--- src/rtl/toy_btb_pkg.sv ---
// Shared types and helpers for the BTB update write path.
package toy_btb_pkg;

    localparam int unsigned BTB_ADDR_W  = 32;
    localparam int unsigned BTB_DATA_W  = 32;
    localparam int unsigned BTB_INDEX_W = 10;

    typedef struct packed {
        logic [BTB_INDEX_W-1:0] idx;
        logic [BTB_DATA_W-1:0]  data;
    } btb_upd_t;

    typedef enum logic [1:0] {
        IDLE  = 2'd0,
        PEND  = 2'd1,
        FORCE = 2'd2
    } btb_wr_state_e;

    // BTB index is the word-aligned PC truncated to the index width.
    function automatic logic [BTB_INDEX_W-1:0] btb_index(input logic [BTB_ADDR_W-1:0] pc);
        return BTB_INDEX_W'(pc >> 2);
    endfunction

endpackage

--- src/rtl/toy_btb_upd_fifo.sv ---
// Coalescing update FIFO: at most one pending entry per BTB index, CAM lookup for bypass.
module toy_btb_upd_fifo #(
    parameter int unsigned INDEX_WIDTH = 10,
    parameter int unsigned DATA_WIDTH  = 32,
    parameter int unsigned DEPTH       = 4
) (
    input  logic                     clk,
    input  logic                     rst,
    input  logic                     flush,
    input  logic                     enq,
    input  logic [INDEX_WIDTH-1:0]   enq_idx,
    input  logic [DATA_WIDTH-1:0]    enq_data,
    input  logic                     deq,
    input  logic [INDEX_WIDTH-1:0]   lkp_idx,
    output logic                     full,
    output logic                     empty,
    output logic [$clog2(DEPTH):0]   count,
    output logic [$clog2(DEPTH):0]   cnt_nxt,
    output logic [INDEX_WIDTH-1:0]   head_idx,
    output logic [DATA_WIDTH-1:0]    head_data,
    output logic                     byp_hit,
    output logic [DATA_WIDTH-1:0]    byp_data
);

    localparam int unsigned PTR_W = $clog2(DEPTH);
    localparam int unsigned CNT_W = PTR_W + 1;

    logic [DEPTH-1:0]       vld_q;
    logic [INDEX_WIDTH-1:0] idx_q  [DEPTH];
    logic [DATA_WIDTH-1:0]  data_q [DEPTH];
    logic [PTR_W-1:0]       head_q;
    logic [PTR_W-1:0]       tail_q;
    logic [CNT_W-1:0]       cnt_q;

    logic [DEPTH-1:0]       upd_hit;
    logic [DEPTH-1:0]       lkp_hit;
    logic                   append;

    // Match vectors; a head that leaves this cycle cannot absorb a same-index update.
    always_comb begin
        upd_hit  = '0;
        lkp_hit  = '0;
        byp_data = '0;
        for (int i = 0; i < DEPTH; i++) begin
            upd_hit[i] = vld_q[i] && (idx_q[i] == enq_idx) && !(deq && (head_q == PTR_W'(i)));
            lkp_hit[i] = vld_q[i] && (idx_q[i] == lkp_idx);
            if (lkp_hit[i]) begin
                byp_data = byp_data | data_q[i];
            end
        end
    end

    assign append    = enq && !(|upd_hit);
    assign byp_hit   = |lkp_hit;
    assign full      = (cnt_q == CNT_W'(DEPTH));
    assign empty     = (cnt_q == '0);
    assign count     = cnt_q;
    assign head_idx  = idx_q[head_q];
    assign head_data = data_q[head_q];
    assign cnt_nxt   = flush ? '0 : (cnt_q + CNT_W'(append) - CNT_W'(deq));

    always_ff @(posedge clk or posedge rst) begin
        if (rst) begin
            vld_q  <= '0;
            head_q <= '0;
            tail_q <= '0;
            cnt_q  <= '0;
        end else if (flush) begin
            vld_q  <= '0;
            head_q <= '0;
            tail_q <= '0;
            cnt_q  <= '0;
        end else begin
            if (deq) begin
                vld_q[head_q] <= 1'b0;
                head_q        <= head_q + PTR_W'(1);
            end
            if (append) begin
                vld_q[tail_q] <= 1'b1;
                tail_q        <= tail_q + PTR_W'(1);
            end
            cnt_q <= cnt_nxt;
        end
    end

    // Payload storage; validity is tracked separately so no reset is needed here.
    always_ff @(posedge clk) begin
        if (enq && !flush) begin
            for (int i = 0; i < DEPTH; i++) begin
                if (upd_hit[i]) begin
                    data_q[i] <= enq_data;
                end
            end
            if (append) begin
                idx_q[tail_q]  <= enq_idx;
                data_q[tail_q] <= enq_data;
            end
        end
    end

endmodule

--- src/rtl/toy_btb_update_writer.sv ---
// BTB write-side arbiter: queues backend updates and drains them through the shared memory port.
module toy_btb_update_writer
    import toy_btb_pkg::*;
#(
    parameter int unsigned ADDR_WIDTH   = 32,
    parameter int unsigned DATA_WIDTH   = 32,
    parameter int unsigned INDEX_WIDTH  = 10,
    parameter int unsigned DEPTH        = 4,
    parameter int unsigned STARVE_LIMIT = 8
) (
    input  logic                     clk,
    input  logic                     rst,
    input  logic                     upd_vld,
    output logic                     upd_rdy,
    input  logic [ADDR_WIDTH-1:0]    upd_pc,
    input  logic [DATA_WIDTH-1:0]    upd_data,
    input  logic                     flush,
    input  logic                     lkp_vld,
    input  logic [ADDR_WIDTH-1:0]    lkp_pc,
    output logic                     lkp_stall,
    output logic                     byp_hit,
    output logic [DATA_WIDTH-1:0]    byp_data,
    output logic                     mem_en,
    output logic [ADDR_WIDTH-1:0]    mem_addr,
    output logic [DATA_WIDTH-1:0]    mem_wr_data,
    output logic                     mem_wr_en,
    output logic [$clog2(DEPTH):0]   pend_cnt
);

    localparam int unsigned CNT_W    = $clog2(DEPTH) + 1;
    localparam int unsigned STARVE_W = $clog2(STARVE_LIMIT + 1);

    btb_wr_state_e          state_q, state_d;
    logic [STARVE_W-1:0]    starve_q, starve_d;

    logic [INDEX_WIDTH-1:0] upd_idx;
    logic [INDEX_WIDTH-1:0] lkp_idx;
    logic                   enq;
    logic                   wr;
    logic                   blocked;
    logic                   fifo_full;
    logic                   fifo_empty;
    logic [CNT_W-1:0]       cnt_nxt;
    logic [INDEX_WIDTH-1:0] head_idx;
    logic [DATA_WIDTH-1:0]  head_data;
    logic                   unused_pc_bits;

    assign upd_idx        = upd_pc[INDEX_WIDTH+1:2];
    assign lkp_idx        = lkp_pc[INDEX_WIDTH+1:2];
    assign unused_pc_bits = ^{upd_pc[ADDR_WIDTH-1:INDEX_WIDTH+2], upd_pc[1:0],
                              lkp_pc[ADDR_WIDTH-1:INDEX_WIDTH+2], lkp_pc[1:0]};

    assign upd_rdy = !fifo_full;
    assign enq     = upd_vld && upd_rdy;
    assign wr      = mem_wr_en;

    toy_btb_upd_fifo #(
        .INDEX_WIDTH (INDEX_WIDTH),
        .DATA_WIDTH  (DATA_WIDTH),
        .DEPTH       (DEPTH)
    ) u_fifo (
        .clk       (clk),
        .rst       (rst),
        .flush     (flush),
        .enq       (enq),
        .enq_idx   (upd_idx),
        .enq_data  (upd_data),
        .deq       (wr),
        .lkp_idx   (lkp_idx),
        .full      (fifo_full),
        .empty     (fifo_empty),
        .count     (pend_cnt),
        .cnt_nxt   (cnt_nxt),
        .head_idx  (head_idx),
        .head_data (head_data),
        .byp_hit   (byp_hit),
        .byp_data  (byp_data)
    );

    // Memory port mux: forced write, then lookup, then opportunistic drain.
    always_comb begin
        mem_en      = 1'b0;
        mem_wr_en   = 1'b0;
        mem_addr    = '0;
        mem_wr_data = '0;
        lkp_stall   = 1'b0;
        if (!rst) begin
            if ((state_q == FORCE) && !fifo_empty) begin
                mem_en      = 1'b1;
                mem_wr_en   = 1'b1;
                mem_addr    = ADDR_WIDTH'(head_idx);
                mem_wr_data = head_data;
                lkp_stall   = lkp_vld;
            end else if (lkp_vld) begin
                mem_en   = 1'b1;
                mem_addr = ADDR_WIDTH'(lkp_idx);
            end else if (!fifo_empty) begin
                mem_en      = 1'b1;
                mem_wr_en   = 1'b1;
                mem_addr    = ADDR_WIDTH'(head_idx);
                mem_wr_data = head_data;
            end
        end
    end

    assign blocked = (state_q == PEND) && lkp_vld;

    // Next state and starvation counter.
    always_comb begin
        state_d  = state_q;
        starve_d = starve_q;
        unique case (state_q)
            IDLE: begin
                if (cnt_nxt != '0) state_d = PEND;
            end
            PEND: begin
                if (cnt_nxt == '0) begin
                    state_d = IDLE;
                end else if (blocked && (starve_q == STARVE_W'(STARVE_LIMIT - 1))) begin
                    state_d = FORCE;
                end
            end
            FORCE: begin
                state_d = (cnt_nxt == '0) ? IDLE : PEND;
            end
            default: state_d = IDLE;
        endcase

        if ((state_q != PEND) || wr) begin
            starve_d = '0;
        end else if (blocked) begin
            starve_d = (starve_q == STARVE_W'(STARVE_LIMIT - 1)) ? '0 : starve_q + STARVE_W'(1);
        end

        if (flush) begin
            state_d  = IDLE;
            starve_d = '0;
        end
    end

    always_ff @(posedge clk or posedge rst) begin
        if (rst) begin
            state_q  <= IDLE;
            starve_q <= '0;
        end else begin
            state_q  <= state_d;
            starve_q <= starve_d;
        end
    end

endmodule

--- config.mk ---
export PLATFORM = ihp-sg13g2
export DESIGN_NAME = toy_btb_update_writer
export DESIGN_NICKNAME = d
export VERILOG_FILES = /design/src/rtl/toy_btb_pkg.sv /design/src/rtl/toy_btb_upd_fifo.sv /design/src/rtl/toy_btb_update_writer.sv
export SDC_FILE = /design/constraint.sdc
export NUM_CORES = 1
export LEC_CHECK = 0
export BUFFER_PORTS_ARGS = -buffer_cell sg13g2_buf_2
export CORE_ASPECT_RATIO = 0.7
export CORE_MARGIN = 25
export CORE_UTILIZATION = 62
export CTS_BUF_LIST = sg13g2_buf_8
export DETAILED_ROUTE_END_ITERATION = 7
export GPL_ROUTABILITY_DRIVEN = 1
export PLACE_DENSITY = 0.95
export SLEW_MARGIN = 20
export SYNTH_ARGS = -nofsm -noshare
export SYNTH_HDL_FRONTEND = slang
export SYNTH_SLANG_ARGS = --single-unit
--- constraint.sdc ---
create_clock -name clk -period 2.61 [get_ports clk]
set_clock_uncertainty 0.1 [all_clocks]
set_input_delay 0.1305 -clock clk [delete_from_list [all_inputs] [get_ports clk]]
set_output_delay 0.1305 -clock clk [all_outputs]
set_load 0.01 [all_outputs]
-- Word-level counts from Yosys, hierarchy flattened
Memory sizes are Yosys's and may differ from the RTL's.
Index checks and enable logic that the tools add are counted.
- input port bits: 101
- word-level logic and storage cells: 149
- RAM bits: 168
- flip-flop bits (word level): 17
- memories: 2
- output and inout bits: 104
- bitwise operators: 6
- equality and inequality tests: 18
- add/sub/neg operators: 5
- muxes and demuxes: 63
- reduce and logical (&&, ||, !) cells: 45
- magnitude comparators: 4
- memory list (name ; words ; bits a word ; read ports ; clocked after Yosys merged registers in ; wr ports ; line ; RTL):
    u_fifo.data_q ; 4 ; 32 ; 5 ; 0 ; 4 ; toy_btb_upd_fifo.sv:30 ; logic [DATA_WIDTH-1:0] data_q [DEPTH];
    u_fifo.idx_q ; 4 ; 10 ; 5 ; 0 ; 1 ; toy_btb_upd_fifo.sv:29 ; logic [INDEX_WIDTH-1:0] idx_q [DEPTH];
- operator list (kind ; number):
    32-bit two-way mux ; 9
    32-bit bitwise OR ; 3
    10-bit equality test ; 8
    10-bit two-way mux ; 4
    4-bit two-way mux ; 8
    32-bit OR reduction ; 1
    1-bit two-way mux ; 28
    1-bit logical AND ; 24
    2-bit two-way mux ; 9
    1-bit logical NOT ; 8
    4-bit OR reduction ; 2
    2-bit equality test, second input constant ; 3
    3-bit logical NOT ; 2
    2-bit by 3-bit less-than comparator with 1-bit output, second input constant ; 2
    3-bit two-way mux ; 2
    2-bit case mux with 3 select lines ; 1
    3-bit nonzero test ; 2
    2-bit by 1-bit adder with 2-bit output, second input constant ; 2
    4-bit by 1-bit adder with 4-bit output, second input constant ; 1
    4-bit AND ; 1
    1-bit demux with 2-bit select ; 2
    2-bit by 1-bit equality test with 1-bit output, second input constant ; 2
    4-bit by 3-bit equality test with 1-bit output, second input constant ; 1
    2-bit by 1-bit >= comparator with 1-bit output, second input constant ; 2
    other kinds (12) ; 14

-- Longest topological paths before layout
Gate-level depths: netlist of run 1.
- depth in word-level cells: 18
- depth in mapped cells: 12
- gate-level depth less buffers: 8

-- Cells and area by module
A second synthesis of run 1 with hierarchy kept.
- cell total of the unflattened synthesis: 847
- area total of the unflattened synthesis: 18693.0 sq um
- by module, submodules not included (module ; area each (sq um) ; times used ; cells an instance):
    toy_btb_upd_fifo ; 17337.7 ; 1 ; 721
    toy_btb_update_writer ; 1355.4 ; 1 ; 126

-- Least setup slack after synthesis of run 1
Ideal clock, no wire load.
- path type: register to register
- start: register u_fifo.cnt_q[0], in the netlist u_fifo.count[0]
- end: memory u_fifo.data_q[1][10]
- library setup time: 0.122 ns
- clock period less this slack: 1.707 ns
- arrival time: 1.485 ns
- path buffers: 4
- path slack: 0.903 ns
- required time: 2.388 ns
- stages on the path, launching flop included: 12
- cells stage by stage: dfrbpq_1 > buf_16 > nor3_2 > nor2_2 > buf_8 > a21oi_2 > a221oi_1 > buf_4 > nand4_1 > a21oi_2 > buf_8 > mux2_1
- RTL lines (what ; line ; RTL):
    from (decl) ; toy_btb_upd_fifo.sv:33 ; logic [CNT_W-1:0] cnt_q;
    from (signal assigned) ; toy_btb_upd_fifo.sv:82 ; cnt_q <= cnt_nxt;
    to (decl) ; toy_btb_upd_fifo.sv:30 ;

==> flow_metrics.tcl, run 1 <==
set metrics [dict create \
    run_status "complete, but fails checks" \
    failed_checks "max-fanout violations" \
    power.density_mw_per_mm2 402 \
    worstPathCellList "xnor2_1, nand4_1, nor3_1, buf_2, buf_1, a22oi_1, nand2_1, buf_2" \
    port-buffer-count 138 \
    design.portCount 205 \
    post-cts-setup-buffer-count 0 \
    worst_setup_path_start_kind "register" \
    switching_share 0.219 \
    root_buffer "sg13g2_buf_8" \
    rsz0062_at_grt "no" \
    worstPathBufferInverterCount 3 \
    max-cap-violations 0 \
    synthTopCellsByArea "sg13g2_dfrbpq_1 48%, sg13g2_mux2_1 16%, sg13g2_mux4_1 8.4%" \
    grt_pass1_vias 8614 \
    cp_data_arrival_time_ns 2.24 \
    antenna_violations_before_repair 0 \
    grt_first_pass_wirelength_mm 66.5 \
    clkTransAtPathRegs_ns 0.03 \
    die_w_um 259 \
    cts_max_path_buffers 3 \
    hold_violations 0 \
    synth_compound_gate_area_share 0.0608 \
    layout-drive-gt1-share 0.161 \
    stdcell_area_mm2 0.0230 \
    initial_utilization 0.634 \
    synth_seq_area_share 0.476 \
    syn2layout_area_growth_pct 20.9 \
    die_h_um 197 \
    max_slew.worst_pin.slew_ns 0.698 \
    synth_area_mm2 0.0190 \
    grt_max_degree 17 \
    fp.dieArea_mm2 0.0510 \
    timing.setup.critical_path_class "register to primary output" \
    worst_path_most_repeated_cell "sg13g2_buf_2" \
    drt-vias-per-instance 6.50 \
    detailed_place_hpwl_mm 32.3 \
    crit_fanout 8 \
    critical_path_s_top_delay_family "simple AND/OR/NAND/NOR gates" \
    synth_comb_area_leader "multiplexers" \
    max-vdd-ir-drop_v 0.00602 \
    p_comb_frac 0.170 \
    cp_slowest_cell "sg13g2_nor3_1" \
    clk_latency_ns 0.31 \
    cp.required_ns 2.38 \
    vias 8421 \
    internal_power_of_the_cells_mw 7.22 \
    syn_inst 892 \
    ys.warnings.count 1 \
    finish.utilization 0.767 \
    drt_iter0_drc 671 \
    floorplan.tapcells 0 \
    synthSimpleGateAreaFrac 0.0849 \
    clock.fmax_ghz 0.404 \
    detail_route.wirelength.metal2_mm 22.8 \
    muxShareOfSynthArea 0.245 \
    cts_num_sinks 185 \
    layout_min_cycle_time_ns 2.47 \
    net_switching_component_of_the_power_mw 2.03 \
    dpl-instance-area_mm2 0.0211 \
    routedWlPerCell_um 34.2 \
    syn_area_cell_um2 21.3 \
    cts-buffers-inserted 49 \
    final_max_slew_viol_count 0 \
    detail_route.drc_violations 0 \
    worst_setup_path_end_kind "primary output" \
    final_min_period_over_clock_period 0.948 \
    holdWs_ns 0.0172 \
    r2r_setup_slack_ns 0.27 \
    cts_tree "done" \
    gr-total-overflow 0 \
    yosys.cell_types.count 37 \
    count_of_endpoints_failing_setup_in_the_final_report 0 \
    yosysTopAreaCellShare 0.476 \
    fin_setup_tns_ns 0 \
    finalWirelength_mm 44.3 \
    net_count_final 1391 \
    wl_metal4_mm 2.23 \
    depth_of_the_cts_h_tree 5 \
    firstDrtPassIters 5 \
    yosys.area.top_type "sg13g2_dfrbpq_1" \
    routabilityCongestion 0.533 \
    n_antenna_cell 0 \
    synth.ff_latch_count 185 \
    power_frac_clock 0.242 \
    antenna_left 0 \
    power.sequential.fraction 0.588 \
    globalRouteTotalUtil 0.112 \
    wl_metal3_mm 19.2 \
    drv_fanout 1 \
    timing.max_slew.rel_slack 0.722 \
    cpPeakStageDelay_ns 0.61 \
    synthXorXnorAreaFrac 0.0664 \
    hp-class "input port to async pin" \
    coreArea_mm2 0.0300 \
    p_leak_nw 623 \
    num_rows 38 \
]
final timing paths:
check / from / to / cells past startpoint
max: u_fifo.idx_q[3][0]$_DFFE_PP_ / byp_data[9] / 8
min: rst / u_fifo.count[0]$_DFF_PP0_ / 2
max reg2reg: u_fifo.head_q[0]$_DFFE_PP0P_ / u_fifo.data_q[3][6]$_DFFE_PP_ / 9
min reg2reg: starve_q[3]$_DFFE_PP0P_ / starve_q[3]$_DFFE_PP0P_ / 1
max in group asynchronous: rst / u_fifo.tail_q[1]$_DFFE_PP0P_ / 4
min in group clk: lkp_vld / u_fifo.head_q[1]$_DFFE_PP0P_ / 4
cell usage after synthesis (all sizes together):
master / number
a21o: 1
a21oi: 19
a221oi: 3
a22oi: 76
and2: 34
and4: 2
buf: 101
dfrbpq: 185
inv: 23
mux2: 169
mux4: 42
nand2: 56
nand2b: 6
nand3: 12
nand3b: 2
nand4: 24
nor2: 19
nor2b: 2
nor3: 12
nor4: 4
o21ai: 6
or2: 1
or3: 1
or4: 3
tiehi: 1
tielo: 1
xnor2: 81
xor2: 6
area by class of cell:
| type | count | area, um2 |
|---|---|---|
| repair buffers | 260 | 2540 |
| inverters | 23 | 125 |
| clock inverters | 7 | 38.1 |
| fillers | 1121 | 6980 |
| multi-input cells | 581 | 8710 |
| clock buffers | 49 | 1160 |
| tie cells | 190 | 1380 |
| flip-flops and latches | 185 | 9060 |
metal layers:
layer   GRT usage  up-vias  part of all wire
Metal3      0.174      360              0.43
Metal2      0.283     4047              0.52
Metal1          -     4010                 -
Metal5          0        -           0.00020
Metal4    0.00389        4             0.050
power by group through the flow:
stage	clock (mW)	sequential, mW	combinational, mW
2_1_floorplan	0	5.25	1.21
3_3_place_gp	0	5.38	1.43
3_5_place_dp	0	5.43	1.48
4_1_cts	2.22	5.41	1.54
5_1_grt	2.35	5.50	1.68
6_report	2.24	5.44	1.57
repair_timing:
item                                    CTS  global route
hold buffers                             43             0
gates resized for setup                   0             1
endpoints found under the hold margin   166             0
endpoints found under the setup margin    0             2
sequential cells by signal (all words and copies together) (netlist names):
register	flops
starve_q	4
state_q	2
u_fifo.count	3
u_fifo.data_q	128
u_fifo.head_q	2
u_fifo.idx_q	40
u_fifo.tail_q	2
u_fifo.vld_q	4
worst register-to-register path: cells and delay by family, from the launching register on:
family	cells	stage delay, ns
AOI/OAI and AO/OA	4	0.80
and+or+nand+nor	2	0.33
DFF	1	0.25
muxes	1	0.23
buffers and inverters	2	0.52
layout by cell type, fill, tap and decap left out, types with 2 or more instances in the layout:
| master | n |
|---|---|
| sg13g2_mux4_1 | 42 |
| sg13g2_dlygate4sd3_1 | 43 |
| sg13g2_tiehi | 168 |
| sg13g2_a22oi_1 | 76 |
| sg13g2_nor2b_1 | 2 |
| sg13g2_buf_1 | 73 |
| sg13g2_a221oi_1 | 3 |
| sg13g2_buf_8 | 49 |
| sg13g2_nand2_1 | 55 |
| sg13g2_o21ai_1 | 6 |
| sg13g2_and2_1 | 34 |
| sg13g2_and4_1 | 2 |
| sg13g2_xnor2_1 | 81 |
| sg13g2_nor3_1 | 10 |
| sg13g2_nor3_2 | 2 |
| sg13g2_dfrbpq_1 | 185 |
| sg13g2_nand3_1 | 12 |
| sg13g2_tielo | 22 |
| sg13g2_nor2_1 | 18 |
| sg13g2_nor4_2 | 3 |
| sg13g2_nand2b_1 | 6 |
| sg13g2_buf_2 | 144 |
| sg13g2_mux2_1 | 169 |
| sg13g2_xor2_1 | 6 |
| sg13g2_nand3b_1 | 2 |
| sg13g2_nand4_1 | 24 |
| sg13g2_or4_1 | 3 |
| sg13g2_inv_1 | 30 |
| sg13g2_a21oi_2 | 9 |
| sg13g2_a21oi_1 | 10 |
cell families (layout without fill, tap and decap cells):
family,Yosys count,after routing
and+or+nand+nor,178,178
xor gates and xnor gates,87,87
other,2,190
buffers and inverters,124,339
DFF,185,185
AOI/OAI and AO/OA,105,105
muxes,211,211
stage by stage:
step	total power [mW]	cells	setup slack, ns
2_1_floorplan	6.46	1080	0.903
3_3_place_gp	6.81	1195	0.415
3_5_place_dp	6.91	1196	0.358
4_1_cts	9.17	1295	0.147
5_1_grt	9.54	1295	0.0216
6_report	9.25	1295	0.136
No activity file was read; power rests on OpenSTA's default activity.
==> run 2, diff against run 1 <==
--- a/config.mk
+++ b/config.mk
@@ -8,11 +8,11 @@
 export BUFFER_PORTS_ARGS = -buffer_cell sg13g2_buf_2
 export CORE_ASPECT_RATIO = 0.7
 export CORE_MARGIN = 25
-export CORE_UTILIZATION = 62
+export CORE_UTILIZATION = 55
 export CTS_BUF_LIST = sg13g2_buf_8
 export DETAILED_ROUTE_END_ITERATION = 7
 export GPL_ROUTABILITY_DRIVEN = 1
-export PLACE_DENSITY = 0.95
+export PLACE_DENSITY = 0.9
 export SLEW_MARGIN = 20
 export SYNTH_ARGS = -nofsm -noshare
 export SYNTH_HDL_FRONTEND = slang
==> run 2 against run 1 <==
Compared with the run above: via count fell by 5.6%; largest power group unchanged; non-clock buffer count rose by 1; global-route usage fell by 1.4 points; the flow still finishes with violations (max-fanout violations); first-iteration DRC count fell by 17%.
==> flow_metrics.tcl, run 2 (synthesized netlist as in run 1, its figures left out) <==
set metrics [dict create \
    clkTransAtPathRegs_ns 0.03 \
    layout-drive-gt1-share 0.163 \
    setup.worst_path.start "u_fifo.head_q[1]$_DFFE_PP0P_" \
    detailed_place_hpwl_mm 32.3 \
    firstDrtPassIters 4 \
    worstPathCellList "buf_1, buf_1, buf_1, mux4_1, and2_1, buf_2" \
    grt_pass1_vias 8409 \
    most_common_cell_after_layout_fill_and_taps_aside "sg13g2_dfrbpq_1" \
    crit-reg2reg-capture "u_fifo.data_q[1][21]$_DFFE_PP_" \
    fp.dieArea_mm2 0.0560 \
    drt_iter0_drc 554 \
    post-cts-setup-buffer-count 0 \
    count_of_endpoints_failing_setup_in_the_final_report 0 \
    placedCellCount 1198 \
    hp-class "input port to register" \
    die_w_um 272 \
    p_leak_nw 833 \
    net_count_final 1392 \
    detailedPlace.worstSlack_ns 0.329 \
    critical_path.endpoint "mem_wr_data[27]" \
    worst_setup_path_start_kind "register" \
    initial_utilization 0.567 \
    largest_register_ffs 128 \
    gr-total-overflow 0 \
    final_cell_count_no_fill 1296 \
    worst_path_most_repeated_cell "sg13g2_buf_1" \
    largest_register "u_fifo.data_q" \
    run_status "complete, but fails checks" \
    rr_startpoint "u_fifo.head_q[0]$_DFFE_PP0P_" \
    cts_num_sinks 185 \
    routedWlPerCell_um 32.5 \
    num_rows 40 \
    antenna_violations_before_repair 0 \
    power.density_mw_per_mm2 399 \
    vias 7953 \
    cts-buffers-inserted 49 \
    die_h_um 206 \
    worst_setup_path_end_kind "primary output" \
    n_antenna_cell 0 \
    clock.fmax_ghz 0.426 \
    depth_of_the_cts_h_tree 5 \
    mostFrequentLayoutCells "185 x sg13g2_dfrbpq_1, 169 x sg13g2_mux2_1, 168 x sg13g2_tiehi, 146 x sg13g2_buf_2, 81 x sg13g2_xnor2_1" \
    cp_data_arrival_time_ns 2.12 \
    globalRouteTotalUtil 0.0987 \
    drv_fanout 1 \
    max-cap-violations 0 \
    timing.max_slew.rel_slack 0.715 \
    totalPowerFinal_mw 9.19 \
    r2r_setup_slack_ns 0.27 \
    finish.utilization 0.687 \
    port-buffer-count 138 \
    root_buffer "sg13g2_buf_8" \
    timing.setup.critical_path_class "register to primary output" \
    finalWirelength_mm 42.2 \
    max-vdd-ir-drop_v 0.00439 \
    max_slew.worst_pin.slew_ns 0.714 \
    syn2layout_area_growth_pct 21.0 \
    biggestRegsByFlops "u_fifo.data_q (128), u_fifo.idx_q (40)" \
    cts_max_path_buffers 3 \
    cpPeakStageDelay_ns 0.36 \
    setup_slack_ns 0.262 \
    fin_setup_tns_ns 0 \
    coreArea_mm2 0.0335 \
    cts_tree "done" \
    failed_checks "max-fanout violations" \
    routabilityCongestion 0.563 \
    detail_route.drc_violations 0 \
    clk_latency_ns 0.31 \
    layout_min_cycle_time_ns 2.35 \
    nFillCells 1442 \
    final_min_period_over_clock_period 0.900 \
    hold_violations 0 \
    cp_slowest_cell "sg13g2_buf_1" \
    drt-vias-per-instance 6.14 \
    antenna_left 0 \
    grt_max_degree 17 \
    r2r.worst_path.cells 9 \
    cp.required_ns 2.38 \
    crit_fanout 8 \
    final_max_slew_viol_count 0 \
    rsz0062_at_grt "no" \
    floorplan.tapcells 0 \
    grt_first_pass_wirelength_mm 63.5 \
    design.portCount 205 \
]
==> run 2: routing by layer <==
layer	part of all wire	vias to the layer above	wire length [um]	track usage
Metal1	-	3999	-	-
Metal2	0.51	3684	21400	0.234
Metal3	0.46	264	19200	0.163
Metal4	0.037	6	1570	0.00464
Metal5	0.00057	-	24	0
==> run 2: worst min path at each step <==
stage	slack, ns	from	end	cells past startpoint
floorplan	0.16	upd_data[10]	u_fifo.data_q[1][10]$_DFFE_PP_	1
global placement	0.17	starve_q[3]$_DFFE_PP0P_	starve_q[3]$_DFFE_PP0P_	1
detailed placement	0.18	starve_q[3]$_DFFE_PP0P_	starve_q[3]$_DFFE_PP0P_	1
CTS	0.003	upd_pc[5]	u_fifo.idx_q[2][3]$_DFFE_PP_	2
global route	0.0008	upd_pc[5]	u_fifo.idx_q[1][3]$_DFFE_PP_	2
finish	0.02	upd_pc[5]	u_fifo.idx_q[0][3]$_DFFE_PP_	2
==> run 2: area by class of cell <==
class / instances / area, um2 / area share
flip-flops and latches: 185 / 9060 / 0.394
multi-input cells: 581 / 8700 / 0.378
repair buffers: 261 / 2560 / 0.111
tie cells: 190 / 1380 / 0.0599
clock buffers: 49 / 1160 / 0.0502
inverters: 23 / 125 / 0.00544
clock inverters: 7 / 38.1 / 0.00166
==> run 2: metrics by stage <==
step                      hold slack, ns  instance area [um2]
after floorplan                    0.160                20400
after global placement             0.175                21100
after detailed placement           0.179                21100
after CTS                        0.00287                23000
after global routing            0.000832                23000
final                             0.0172                23000
==> run 2: timing repair <==
action | CTS | global route
hold buffers | 42 | 0
endpoints found under the hold margin | 160 | 0
resized for setup | 0 | 0
==> run 2: critical path: cells and delay by family, from the launching register on <==
kind                   cells  cell delay [ns]
buffers and inverters      4             1.09
flip-flops                 1             0.28
multiplexers               1             0.34
AND/OR/NAND/NOR            1             0.09
==> run 2: where the power goes <==
group	switching, mW	total (mW)	internal [mW]
combinational	0.642	1.57	0.925
sequential	0.491	5.41	4.91
clock	0.831	2.21	1.38
total	1.96	9.19	7.22
==> run 3, diff against run 2 <==
==> constraint.sdc (replaced) <==
create_clock -name clk -period 2.75 [get_ports clk]
set_clock_uncertainty 0.1 [all_clocks]
set_input_delay 0.1375 -clock clk [delete_from_list [all_inputs] [get_ports clk]]
set_output_delay 0.1375 -clock clk [all_outputs]
set_load 0.01 [all_outputs]
==> run 3 against run 2 <==
Compared with the run above: the run still ends with max-fanout violations unresolved; non-clock buffer count increased by 2; combinational power fell by 5%; sequential power shrank 5.2%; die area unchanged; first-iteration DRC count fell by 28%; final cell count up 0.15%; core utilization about the same; clock power down 5%; via count rose by 0.77%; sequential share of layout area about the same; critical endpoint is now mem_wr_data[18].
==> flow_metrics.tcl, run 3 (synthesized netlist as in run 1, its figures left out) <==
set metrics [dict create \
    routedWlPerCell_um 32.9 \
    grt_pass1_vias 8432 \
    routabilityCongestion 0.565 \
    biggestRegsByFlops "u_fifo.data_q (128), u_fifo.idx_q (40)" \
    cts-buffers-inserted 49 \
    wl_metal3_mm 19.5 \
    post-cts-setup-buffer-count 0 \
    design.portCount 205 \
    finish.utilization 0.687 \
    worst_setup_path_end_kind "primary output" \
    count_of_endpoints_failing_setup_in_the_final_report 0 \
    root_buffer "sg13g2_buf_8" \
    max-vdd-ir-drop_v 0.00591 \
    fin_setup_tns_ns 0 \
    finalWirelength_mm 42.7 \
    run_status "complete, but fails checks" \
    failed_checks "max-fanout violations" \
    clkTransAtPathRegs_ns 0.03 \
    grt_first_pass_wirelength_mm 64.3 \
    net_count_final 1394 \
    stdcell_area_mm2 0.0230 \
    globalRouteTotalUtil 0.0998 \
    final_max_slew_viol_count 0 \
    layout_min_cycle_time_ns 2.39 \
    final_cell_count_no_fill 1298 \
    cts_max_path_buffers 3 \
    num_rows 40 \
    timing.max_slew.rel_slack 0.770 \
    die_h_um 206 \
    dpl-instance-area_mm2 0.0211 \
    p_leak_nw 831 \
    placedCellCount 1198 \
    port-buffer-count 138 \
    largest_register "u_fifo.data_q" \
    mostFrequentLayoutCells "185 x sg13g2_dfrbpq_1, 169 x sg13g2_mux2_1, 168 x sg13g2_tiehi, 141 x sg13g2_buf_2, 81 x sg13g2_xnor2_1" \
    floorplan.tapcells 0 \
    die_w_um 272 \
    drt-vias-per-instance 6.17 \
    largest_register_ffs 128 \
    fp.dieArea_mm2 0.0560 \
    crit_fanout 8 \
    depth_of_the_cts_h_tree 5 \
    grt_max_degree 17 \
    cp_data_arrival_time_ns 2.15 \
    final_min_period_over_clock_period 0.870 \
    cp.required_ns 2.51 \
    cts_tree "done" \
    cpPeakStageDelay_ns 0.32 \
    antenna_left 0 \
    wl_metal4_mm 1.31 \
    most_common_cell_after_layout_fill_and_taps_aside "sg13g2_dfrbpq_1" \
    drt_iter0_drc 400 \
    vias 8014 \
    nFillCells 1445 \
    rsz0062_at_grt "no" \
    holdBufCountCts 43 \
    worstPathCellList "buf_1, buf_1, buf_1, buf_1, mux4_1, and2_1, buf_2" \
    top_signal_layer_used "Metal5" \
    clock.fmax_ghz 0.418 \
    antenna_violations_before_repair 0 \
    clk_latency_ns 0.31 \
    timing.setup.critical_path_class "register to primary output" \
    totalPowerFinal_mw 8.72 \
    holdWs_ns 0.0270 \
    gr-total-overflow 0 \
    power.density_mw_per_mm2 379 \
    detail_route.wirelength.metal2_mm 21.9 \
    worst_path_most_repeated_cell "sg13g2_buf_1" \
    hp-class "input port to register" \
    worst_setup_path_start_kind "register" \
    detailedPlace.worstSlack_ns 0.444 \
    firstDrtPassIters 5 \
    syn2layout_area_growth_pct 21.1 \
    ctsResizeCount 0 \
    detailed_place_hpwl_mm 32.3 \
    hold_violations 0 \
    initial_utilization 0.567 \
    n_antenna_cell 0 \
    max_slew.worst_pin.slew_ns 0.577 \
    layout-drive-gt1-share 0.159 \
    detail_route.drc_violations 0 \
    cp_slowest_cell "sg13g2_buf_1" \
    coreArea_mm2 0.0335 \
    drv_fanout 1 \
    max-cap-violations 0 \
    setup_slack_ns 0.358 \
    cts_num_sinks 185 \
]
-- run 3: cell count changes in the layout (fill, tap and decap cells not counted), sizes merged --
cell,previous run,this run
dlygate4sd3,42,44
-- run 3: layer usage --
layer   vias up  global-route usage
Metal3      227               0.165
Metal2     3773               0.240
Metal5        -                   0
Metal1     4009                   -
Metal4        5             0.00178
-- run 3: cell type report --
class,instances,area [um2],share of cell area
Clock buffer,49,1160,0.0502
Clock inverter,7,38.1,0.00165
Inverter,23,125,0.00543
Multi-Input combinational cell,581,8700,0.378
Sequential cell,185,9060,0.393
Tie cell,190,1380,0.0599
Timing Repair Buffer,263,2570,0.112
-- run 3: critical path: cells and delay by family, from the launching register on --
| kind | cells | cell delay [ns] |
|---|---|---|
| AND/OR/NAND/NOR | 1 | 0.09 |
| multiplexers | 1 | 0.29 |
| flip-flops | 1 | 0.23 |
| buffers and inverters | 5 | 1.23 |
-- run 3: path summary, 6_finish.rpt --
| path | startpoint | end | slack (ns) | depth (start not counted) |
|---|---|---|---|---|
| worst max-delay path | u_fifo.head_q[0]$_DFFE_PP0P_ | mem_wr_data[18] | 0.36 | 7 |
| worst max register to register | u_fifo.count[1]$_DFF_PP0_ | u_fifo.idx_q[2][9]$_DFFE_PP_ | 0.39 | 9 |
| worst min-delay path | upd_pc[5] | u_fifo.idx_q[3][3]$_DFFE_PP_ | 0.03 | 2 |
| worst min register to register | starve_q[3]$_DFFE_PP0P_ | starve_q[3]$_DFFE_PP0P_ | 0.19 | 1 |
| max in group asynchronous | rst | u_fifo.vld_q[2]$_DFF_PP0_ | 1.60 | 5 |
| min in group asynchronous | rst | u_fifo.count[2]$_DFF_PP0_ | 0.37 | 3 |
-- run 3: where the power goes --
| part | total (mW) | switching [mW] | internal (mW) |
|---|---|---|---|
| combinational | 1.49 | 0.615 | 0.877 |
| clock | 2.10 | 0.786 | 1.31 |
| sequential | 5.13 | 0.470 | 4.66 |
| total | 8.72 | 1.87 | 6.85 |
